### config.mk
export PLATFORM = ihp-sg13g2
export DESIGN_NAME = hard_reset_receiver
export DESIGN_NICKNAME = d
export VERILOG_FILES = /design/src/rtl/hard_reset_receiver.sv
export SDC_FILE = /design/constraint.sdc
export NUM_CORES = 1
export LEC_CHECK = 0
export BUFFER_PORTS_ARGS = -buffer_cell sg13g2_buf_2
export CORE_UTILIZATION = 56
export CTS_BUF_LIST = sg13g2_buf_2
export CTS_CLUSTER_DIAMETER = 40
export DETAILED_ROUTE_END_ITERATION = 8
export GPL_ROUTABILITY_DRIVEN = 0
export PLACE_DENSITY = 0.95
export SKIP_LAST_GASP = 1
export SYNTH_ARGS = -nofsm -noshare
export SYNTH_HDL_FRONTEND = slang
export SYNTH_SLANG_ARGS = --single-unit
### constraint.sdc
create_clock -name CLK -period 1.98 [get_ports CLK]
set_input_delay 0.099 -clock CLK [delete_from_list [all_inputs] [get_ports CLK]]
set_output_delay 0.099 -clock CLK [all_outputs]
set_load 0.05 [all_outputs]
### src/rtl/hard_reset_receiver.sv
// Hard/Cable Reset receiver: accepts enabled PHY reset detects, hands off to the policy engine, flags ALERT.
// One cycle detect->INDICATE, one cycle INDICATE->WAIT_PE; no backpressure, detects outside WAIT_DETECT are dropped.
module hard_reset_receiver #(
    parameter int TIMEOUT = 10
) (
    input  logic        CLK,
    input  logic        reset,
    input  logic        PHY_HR_Detect,
    input  logic        PHY_CR_Detect,
    input  logic [7:0]  iRECEIVE_DETECT,
    input  logic        RD_Write,
    input  logic        RX_Msg_Valid,
    input  logic [7:0]  iRX_Byte_Count,
    input  logic        PE_HR_Complete,
    input  logic [15:0] iALERT_Clear,
    output logic [15:0] ALERT,
    output logic [7:0]  oRECEIVE_DETECT,
    output logic [7:0]  oRECEIVE_BYTE_COUNT,
    output logic        PE_HR_Indication,
    output logic        HR_Type,
    output logic        PHY_Reset_Done
);

    typedef enum logic [5:0] {
        S_IDLE        = 6'b000001,
        S_WAIT_DETECT = 6'b000010,
        S_INDICATE    = 6'b000100,
        S_WAIT_PE     = 6'b001000,
        S_COMPLETE    = 6'b010000,
        S_TIMEOUT     = 6'b100000
    } state_t;

    localparam logic [7:0] LP_CNT_LAST = 8'(TIMEOUT - 1);

    state_t      r_state;
    state_t      w_state_nxt;
    logic [7:0]  r_cnt;
    logic [15:0] r_alert;
    logic [7:0]  r_rd;
    logic [7:0]  r_bc;
    logic        r_pe_ind;
    logic        r_hr_type;
    logic        r_done;
    logic        w_cr_acc;
    logic        w_hr_acc;
    logic [15:0] w_alert_set;

    assign w_cr_acc    = PHY_CR_Detect & r_rd[6];
    assign w_hr_acc    = PHY_HR_Detect & r_rd[5];
    assign w_alert_set = {6'b0, r_state == S_TIMEOUT, 5'b0, r_state == S_INDICATE, 3'b0};

    always_comb begin
        w_state_nxt = r_state;
        case (r_state)
            S_IDLE:        w_state_nxt = S_WAIT_DETECT;
            S_WAIT_DETECT: if (w_cr_acc || w_hr_acc) w_state_nxt = S_INDICATE;
            S_INDICATE:    w_state_nxt = S_WAIT_PE;
            S_WAIT_PE: begin
                // Policy-engine acknowledge takes priority over an expiring counter.
                if (PE_HR_Complete)            w_state_nxt = S_COMPLETE;
                else if (r_cnt == LP_CNT_LAST) w_state_nxt = S_TIMEOUT;
            end
            S_COMPLETE:    w_state_nxt = S_WAIT_DETECT;
            S_TIMEOUT:     w_state_nxt = S_WAIT_DETECT;
            default:       w_state_nxt = S_IDLE;
        endcase
    end

    always_ff @(posedge CLK or negedge reset) begin
        if (!reset) begin
            r_state   <= S_IDLE;
            r_cnt     <= 8'h00;
            r_alert   <= 16'h0000;
            r_rd      <= 8'h00;
            r_bc      <= 8'h00;
            r_pe_ind  <= 1'b0;
            r_hr_type <= 1'b0;
            r_done    <= 1'b0;
        end else begin
            r_state  <= w_state_nxt;
            // Set wins over a simultaneous write-1-to-clear.
            r_alert  <= (r_alert & ~iALERT_Clear) | w_alert_set;
            r_pe_ind <= (w_state_nxt == S_WAIT_PE);
            r_done   <= (w_state_nxt == S_COMPLETE);

            if (r_state == S_INDICATE)  r_rd <= 8'h00;
            else if (RD_Write)          r_rd <= iRECEIVE_DETECT;

            if (r_state == S_INDICATE)                          r_bc <= 8'h00;
            else if (RX_Msg_Valid && r_state == S_WAIT_DETECT)  r_bc <= iRX_Byte_Count;

            if (r_state == S_WAIT_DETECT) begin
                if (w_cr_acc)      r_hr_type <= 1'b1;
                else if (w_hr_acc) r_hr_type <= 1'b0;
            end

            if (r_state == S_INDICATE)                          r_cnt <= 8'h00;
            else if (r_state == S_WAIT_PE && r_cnt != 8'hFF)    r_cnt <= r_cnt + 8'd1;
        end
    end

    assign ALERT               = r_alert;
    assign oRECEIVE_DETECT     = r_rd;
    assign oRECEIVE_BYTE_COUNT = r_bc;
    assign PE_HR_Indication    = r_pe_ind;
    assign HR_Type             = r_hr_type;
    assign PHY_Reset_Done      = r_done;

endmodule
==> results.json, run 1 <==
{
  "status": "finished, final reports clean",
  "syn_inst": 199,
  "drt-total-wl_um": 8620,
  "dpl.hpwl_um": 6080,
  "cpMaxStageDelayCell": "nor4_2",
  "clk_pin_slew_worst_paths_ps": 70,
  "path_max_fanout": 8,
  "grt_max_degree": 9,
  "relSlewSlack": 0.866,
  "root_buffer": "buf_2",
  "drt-metal2-wl_um": 5040,
  "slew_viol_final": 0,
  "track_usage": 0.0847,
  "worst_setup_path_start_kind": "flip-flop",
  "overflow": 0,
  "fin_util": 0.753,
  "synth_top_area_share": 0.619,
  "setup_slack_ps": 741,
  "period_needed_ps": 1240,
  "worstSkewPairLatency_ps": 250,
  "core_um2": 6440,
  "crit_required_ps": 2080,
  "finalPower_mw": 2.42,
  "leakage_nw": 135,
  "viasPerCell": 6.04,
  "fp-row-count": 21,
  "yosys.area.top_type": "dfrbpq_1",
  "clock-sinks": 47,
  "min_path_type": "in2reg",
  "fin_skew_ps": 11.7,
  "fmax_mhz": 807,
  "fin_tns_setup_ps": 0,
  "ant_nets": 0,
  "ys_seq_area_frac": 0.619,
  "cts_buffer_depth": 2,
  "die_height_um": 117,
  "critical_path_buf_inv_count": 0,
  "ys_types": 31,
  "critical_path.cell_chain": "nand2b_2 > nor4_2 > nand3_1 > a221oi_1",
  "grt_pass1_wl_um": 12500,
  "end_kind": "flip-flop",
  "grt_pass1_vias": 1800,
  "drc": 0,
  "finalSetupViolCount": 0,
  "ys_top_cells_by_area": "dfrbpq_1 62%, nor2b_1 6.3%, o21ai_1 3.9%",
  "antenna_found_initial": 0,
  "fin_cells": 310,
  "synth_nets": 238,
  "hold_violations": 0,
  "criticalPathCategory": "reg2reg",
  "via_count": 1872,
  "drive_gt1_frac": 0.287,
  "nFillCells": 267,
  "synth_commonest_cells": "47 x dfrbpq_1, 26 x nor2b_1, 16 x inv_1, 16 x o21ai_1, 14 x a21oi_1",
  "tightest_slew_ps": 335,
  "postSynthAreaPerCell_um2": 18.7,
  "dieArea_um2": 13600,
  "dr.first_iter.drc_count": 152,
  "initial_core_util": 0.578,
  "wl_metal4_um": 592,
  "diodes": 0,
  "routedWlPerCell_um": 27.8,
  "synth_warnings": 1,
  "wl_metal3_um": 2990,
  "worstPathArrival_ps": 1340,
  "io_buffers": 73,
  "placed_cell_area_um2": 4400,
  "n_tap_cell": 0,
  "hold_buffers": 15,
  "cap_violations": 0,
  "dp_slack_ps": 768,
  "critPathMaxStageDelay_ps": 350,
  "die_width_um": 117,
  "grt_setup_unrepaired": "no",
  "h-tree-depth": 3,
  "dr.pass1.iters": 4,
  "io_pins": 74,
  "yosysMostFrequentCell": "dfrbpq_1",
  "ys.flop_type": "dfrbpq_1",
  "ir_worst_vdd_mv": 3.12,
  "period_share": 0.626,
  "drv_fanout": 0,
  "syn_to_final_growth_pct": 30.3,
  "path_delay_family": "simple AND/OR/NAND/NOR gates",
  "whs_ps": 35.4,
  "cts_buffers": 9,
  "cts_tree": "done",
  "dp.cells": 278,
  "post-cts-setup-buffers": 0,
  "design_area_um2": 4850,
  "yosys_register_bits": 47,
  "power_density_nw_per_um2": 498,
  "syn_area_um2": 3720,
  "nNetsFinal": 350,
  "cts_resized": 0
}
[worst min-delay path: stages]
cell	delay [ps]
buf_2	60
a21oi_1	60
nor2_1	30
[path summary, 6_finish.rpt]
| path | endpoint | slack, ps | cells past startpoint | startpoint |
|---|---|---|---|---|
| hold / removal | oRECEIVE_DETECT[1] | 40 | 3 | iRECEIVE_DETECT[1] |
| max in group asynchronous | r_cnt[2] | 1330 | 3 | reset |
| setup / recovery | r_cnt[5] | 740 | 4 | r_state[0] |
| min in group asynchronous | oRECEIVE_BYTE_COUNT[6] | 80 | 1 | reset |
| hold reg to reg | ALERT[13] | 280 | 1 | ALERT[13] |
| setup reg to reg | r_cnt[5] | 740 | 4 | r_state[0] |
[where the power goes]
| group | switching, mW | internal (mW) |
|---|---|---|
| combinational | 0.383 | 0.204 |
| sequential | 0.0694 | 1.47 |
| clock | 0.196 | 0.0919 |
| total | 0.648 | 1.77 |
[registers in the layout, indices dropped and copies added (netlist names)]
register             flops
r_cnt                    8
oRECEIVE_BYTE_COUNT      8
HR_Type                  1
r_state                  6
ALERT                   16
oRECEIVE_DETECT          8
[area by class of cell]
class / count / area [um^2] / area share
multi-input combinational: 131 / 1270 / 0.262
clock buffer: 9 / 81.6 / 0.0168
sequential: 47 / 2300 / 0.475
timing repair buffer: 106 / 1100 / 0.228
clock inverter: 1 / 5.44 / 0.00112
inverter: 16 / 87.1 / 0.0180
[layout by cell type, fill, tap and decap left out, types with 4 or more instances in the layout]
| cell | Yosys | layout |
|---|---|---|
| a21oi_1 | 14 | 14 |
| and2_1 | 7 | 7 |
| buf_1 | 2 | 10 |
| buf_2 | 1 | 83 |
| dfrbpq_1 | 47 | 47 |
| dlygate4sd3_1 | 0 | 22 |
| inv_1 | 16 | 17 |
| nand2_1 | 11 | 11 |
| nand2b_1 | 4 | 4 |
| nand3_1 | 5 | 5 |
| nand4_1 | 4 | 4 |
| nor2_1 | 13 | 13 |
| nor2b_1 | 26 | 26 |
| nor3_1 | 7 | 7 |
| o21ai_1 | 16 | 16 |
[kinds of logic (layout without fill, tap and decap cells)]
kind of cell	Yosys count	after routing	synth area share
AO/OA/AOI/OAI	34	34	0.0878
XOR/XNOR	2	2	0.00780
buffers and inverters	21	132	0.0400
flip-flops	47	47	0.619
multiplexers	1	1	0.00488
AND/OR/NAND/NOR	94	94	0.240
[layer usage]
| metal | vias up | share of wire | GRT usage |
|---|---|---|---|
| Metal5 | - | 0 | 0 |
| Metal4 | 0 | 0.069 | 0.00947 |
| Metal3 | 86 | 0.35 | 0.101 |
| Metal2 | 857 | 0.58 | 0.251 |
| Metal1 | 929 | - | - |
(Power assumes the default switching activity.)
==> run 2, diff against run 1 <==
- CORE_UTILIZATION: 56 -> 52
- PLACE_DENSITY: 0.95 -> 0.9
- clock period: 1.98 -> 1.3 ns (I/O delays scaled with it)
==> run 2 against run 1 <==
  * Die area rose by 5.3%
  * Clock-buffer cell count did not move
  * Worst hold slack improved by 6.9 ps
  * Setup slack got worse by 570 ps
  * Sequential power rose by 53%
  * Fmax rose by 9.7%
  * Combinational power rose by 52%
  * Non-clock buffer count rose by 15
  * Critical path depth did not move
  * Clock power rose by 42%
  * Wire length fell by 7.3%
  * Largest cell class unchanged
==> results.json, run 2 (synthesis gave the netlist of run 1 again) <==
{
  "clock-sinks": 47,
  "relSlewSlack": 0.881,
  "worstSkewPairLatency_ps": 250,
  "root_buffer": "buf_2",
  "via_count": 1836,
  "critical_path_buf_inv_count": 0,
  "nFillCells": 289,
  "syn_to_final_growth_pct": 36.4,
  "multi_input_area_um2": 1280,
  "crit_required_ps": 1430,
  "min_to": "oRECEIVE_DETECT[1]",
  "fin_cells": 325,
  "cpMaxStageDelayCell": "and4_2",
  "period_needed_ps": 1130,
  "viasPerCell": 5.65,
  "io_pins": 74,
  "path_delay_family": "simple AND/OR/NAND/NOR gates",
  "drv_fanout": 0,
  "dpl.hpwl_um": 5660,
  "antenna_found_initial": 0,
  "worstPathArrival_ps": 1260,
  "criticalPathCategory": "reg2reg",
  "fin_skew_ps": 4.98,
  "core_um2": 6990,
  "end_kind": "flip-flop",
  "nNetsFinal": 365,
  "ff2ff_setup_slack_ps": 170,
  "n_tap_cell": 0,
  "die_width_um": 120,
  "grt_pass1_vias": 1857,
  "min_path_type": "in2reg",
  "track_usage": 0.0790,
  "cts_tree": "done",
  "critical_path.cell_chain": "nor2_1 > and4_2 > or2_1 > o21ai_1",
  "path_max_fanout": 8,
  "tightest_slew_ps": 299,
  "fmax_mhz": 885,
  "leakage_nw": 161,
  "ant_nets": 0,
  "wl_metal4_um": 147,
  "finalSetupViolCount": 0,
  "cts_buffer_depth": 2,
  "min_from": "RD_Write",
  "dr.pass1.iters": 4,
  "dieArea_um2": 14300,
  "drt-total-wl_um": 7990,
  "slew_viol_final": 0,
  "power_density_nw_per_um2": 720,
  "worst_setup_path_start_kind": "flip-flop",
  "finalPower_mw": 3.65,
  "drt-metal2-wl_um": 4670,
  "grt_max_degree": 9,
  "h-tree-depth": 3,
  "most-common-layout-cells": "84 x buf_2, 47 x dfrbpq_1, 33 x dlygate4sd3_1",
  "status": "finished, final reports clean",
  "grt_pass1_wl_um": 12200,
  "cap_violations": 0,
  "clk_pin_slew_worst_paths_ps": 60,
  "initial_core_util": 0.532,
  "r2r-end": "oRECEIVE_BYTE_COUNT[6]",
  "layout_commonest_cell": "buf_2",
  "largest_reg_flops": 16,
  "dp.cells": 280,
  "fp-row-count": 22,
  "hold_violations": 0,
  "cts_buffers": 9,
  "overflow": 0,
  "seq_area_um2": 2300,
  "min_path_cells": 3,
  "ir_worst_vdd_mv": 8.47,
  "drc": 0,
  "diodes": 0,
  "die_height_um": 120,
  "grt_setup_unrepaired": "no",
  "reg2reg_from": "r_state[3]",
  "fin_tns_setup_ps": 0,
  "wl_metal3_um": 3180,
  "worstRegToRegCells": 4,
  "whs_ps": 42.3,
  "dr.first_iter.drc_count": 104,
  "routedWlPerCell_um": 24.6,
  "critPathMaxStageDelay_ps": 290,
  "io_buffers": 73,
  "period_share": 0.869,
  "drive_gt1_frac": 0.283
}
-- run 2: layout make-up --
cell class / count / share of cell area
clock buffers: 9 / 0.0161
repair buffers: 121 / 0.260
flip-flops and latches: 47 / 0.454
multi-input cells: 131 / 0.251
inverters: 16 / 0.0172
clock inverters: 1 / 0.00107
-- run 2: worst max path at each step --
stage / start / end / slack, ps / cells past startpoint
after global placement: r_state[2] / r_cnt[5] / 190 / 4
after CTS: r_state[0] / r_cnt[5] / 80 / 4
after detailed placement: r_state[0] / r_cnt[5] / 130 / 4
final: r_state[3] / oRECEIVE_BYTE_COUNT[6] / 170 / 4
after floorplan: r_state[4] / oRECEIVE_BYTE_COUNT[0] / 100 / 6
after global routing: r_state[0] / oRECEIVE_BYTE_COUNT[7] / 70 / 5
-- run 2: worst register-to-register path, stage by stage, from the launching register on --
cell and delay (ps):
dfrbpq_1 230, nor2_1 170, and4_2 290, or2_1 220
o21ai_1 100
-- run 2: where the power goes --
group	total (mW)	switching [mW]	internal (mW)
clock	0.408	0.269	0.139
combinational	0.894	0.564	0.331
sequential	2.35	0.104	2.25
-- run 2: metrics by stage --
step / setup slack [ps] / util / instance area [um^2]
after floorplan: 102 / - / 3720
after detailed placement: 131 / 0.633 / 4420
after global placement: 191 / 0.633 / 4420
after CTS: 78.4 / 0.718 / 5020
final: 170 / 0.726 / 5070
after global routing: 74.2 / 0.726 / 5070
-- run 2: repair_timing --
action,CTS,global route
resized for setup,0,1
setup endpoints to repair,0,2
hold buffers,31,2
setup buffers,0,2
endpoints found under the hold margin,31,2
-- run 2: routing by layer --
layer | GRT usage | vias up | part of all wire
Metal5 | 0 | - | 0
Metal2 | 0.224 | 840 | 0.58
Metal1 | - | 962 | -
Metal4 | 0 | 0 | 0.018
Metal3 | 0.107 | 34 | 0.40
==> run 3, diff against run 2 <==
- CORE_UTILIZATION: 52 -> 30
- PLACE_DENSITY: 0.9 -> 0.59
==> run 3 against run 2 <==
  * Non-clock buffer count increased by 1
  * Combinational power decreased by 2%
  * Critical endpoint is now r_cnt[2]
  * Clock skew increased by 3.7 ps
  * Highest routed layer unchanged
  * Clock-buffer cell count unchanged
  * Via count decreased by 5.8%
  * Register-to-register slack got worse by 40 ps
  * Fmax decreased by 3.5%
  * Sequential share of layout area about the same
  * Core utilization decreased by 31 points
  * Worst hold slack got worse by 13 ps
==> results.json, run 3 (synthesis gave the netlist of run 1 again) <==
{
  "fin_skew_ps": 8.64,
  "worstPathArrival_ps": 1320,
  "antenna_found_initial": 0,
  "drive_gt1_frac": 0.279,
  "root_buffer": "buf_2",
  "period_share": 0.900,
  "most-common-layout-cells": "85 x buf_2, 47 x dfrbpq_1, 34 x dlygate4sd3_1",
  "ff2ff_setup_slack_ps": 130,
  "wl_metal4_um": 68,
  "viasPerCell": 5.31,
  "die_width_um": 146,
  "use_metal4": 0,
  "hold_violations": 0,
  "drc": 0,
  "dr.pass1.iters": 4,
  "dieArea_um2": 21400,
  "n_tap_cell": 0,
  "internal-power_mw": 2.72,
  "p_comb_frac": 0.240,
  "via_count": 1730,
  "slew_viol_final": 0,
  "ir_worst_vdd_mv": 6.06,
  "reg2reg_from": "r_state[2]",
  "diodes": 0,
  "layout_commonest_cell": "buf_2",
  "fin_cells": 326,
  "grtUsagemetal2": 0.133,
  "min_path_type": "in2async",
  "clock-sinks": 47,
  "fp-row-count": 29,
  "syn_to_final_growth_pct": 36.5,
  "track_usage": 0.0499,
  "cap_violations": 0,
  "tightest_slew_ps": 313,
  "r2r-end": "r_cnt[2]",
  "cts_buffer_depth": 2,
  "grtUsagemetal3": 0.0738,
  "ant_nets": 0,
  "io_pins": 74,
  "dr.first_iter.drc_count": 100,
  "p_sw_uw": 939,
  "power_density_nw_per_um2": 720,
  "status": "finished, final reports clean",
  "h-tree-depth": 3,
  "core_um2": 12200,
  "wl_metal3_um": 3220,
  "finalSetupViolCount": 0,
  "grt_max_degree": 9,
  "relSlewSlack": 0.875,
  "grt_pass1_wl_um": 11800,
  "end_kind": "flip-flop",
  "worstRegToRegCells": 4,
  "cp-endpoint": "r_cnt[2]",
  "routedWlPerCell_um": 23.3,
  "swShare": 0.257,
  "grt_setup_unrepaired": "no",
  "fin_tns_setup_ps": 0,
  "clock_power_share": 0.120,
  "fmax_mhz": 855,
  "nNetsFinal": 366,
  "fin_util": 0.418,
  "largest_reg_flops": 16,
  "seqPwrFrac": 0.640,
  "die_height_um": 146,
  "grt_pass1_vias": 1816,
  "overflow": 0,
  "drt-total-wl_um": 7600,
  "initial_core_util": 0.306,
  "drt-metal2-wl_um": 4310,
  "clk_pin_slew_worst_paths_ps": 70,
  "period_needed_ps": 1170,
  "path_max_fanout": 7,
  "worst_setup_path_start_kind": "flip-flop",
  "criticalPathCategory": "reg2reg",
  "worstSkewPairLatency_ps": 270,
  "crit_path_start": "r_state[2]",
  "dp.cells": 280,
  "dpl.hpwl_um": 5590,
  "busiest_layer": "Metal2",
  "drv_fanout": 0,
  "io_buffers": 73,
  "cts_buffers": 9,
  "cts_tree": "done",
  "leakage_nw": 472,
  "crit_required_ps": 1450
}
-- run 3: changes by cell type in the layout (fill, tap and decap cells not counted), sizes merged --
cell	previous run	this run
dlygate4sd3	33	34
-- run 3: repair_timing --
| action | in CTS | in global routing |
|---|---|---|
| endpoints found under the hold margin | 33 | 0 |
| setup endpoints to repair | 0 | 1 |
| setup buffers | 0 | 2 |
| hold buffers | 34 | 0 |
| resized for setup | 0 | 0 |
-- run 3: through the flow --
step / hold slack [ps] / setup WS [ps] / power [mW] / cell area (um^2)
after floorplan: 118 / 102 / 2.94 / 3720
after global placement: 177 / 182 / 3.20 / 4420
after detailed placement: 177 / 159 / 3.20 / 4420
after CTS: 27.7 / 117 / 3.69 / 5060
after global routing: 5.24 / 23.2 / 3.83 / 5080
final: 29.1 / 130 / 3.66 / 5080
-- run 3: critical path, cell delays in order, from the launching register on --
cell and delay, ps:
dfrbpq_1 240, nand2b_2 190, nor3_1 270, nand4_1 190, mux2_1 160
-- run 3: how the worst min path moves through the flow --
stage / endpoint / slack (ps) / cells after the start
after floorplan: ALERT[0] / 120 / 1
after global placement: ALERT[5] / 180 / 2
after detailed placement: ALERT[4] / 180 / 2
after CTS: oRECEIVE_BYTE_COUNT[2] / 30 / 1
after global routing: oRECEIVE_BYTE_COUNT[2] / 5 / 1
final: oRECEIVE_BYTE_COUNT[2] / 30 / 1
-- run 3: power groups by stage --
stage | Combinational (mW) | Sequential, mW | Clock, mW
2_1_floorplan | 0.302 | 2.64 | 0
3_3_place_gp | 0.825 | 2.37 | 0
3_5_place_dp | 0.821 | 2.38 | 0
4_1_cts | 0.891 | 2.34 | 0.461
5_1_grt | 0.954 | 2.35 | 0.521
6_report | 0.878 | 2.34 | 0.439
-- run 3: layout make-up --
| type | instances | area (um^2) |
|---|---|---|
| flip-flops and latches | 47 | 2300 |
| multi-input cells | 131 | 1270 |
| fillers | 758 | 7080 |
| clock inverters | 1 | 5.44 |
| repair buffers | 122 | 1330 |
| clock buffers | 9 | 81.6 |
| inverters | 16 | 87.1 |
-- run 3: routing by layer --
| metal | up-vias | part of all wire |
|---|---|---|
| Metal1 | 958 | - |
| Metal2 | 755 | 0.57 |
| Metal3 | 17 | 0.42 |
| Metal4 | 0 | 0.0090 |
| Metal5 | - | 0 |
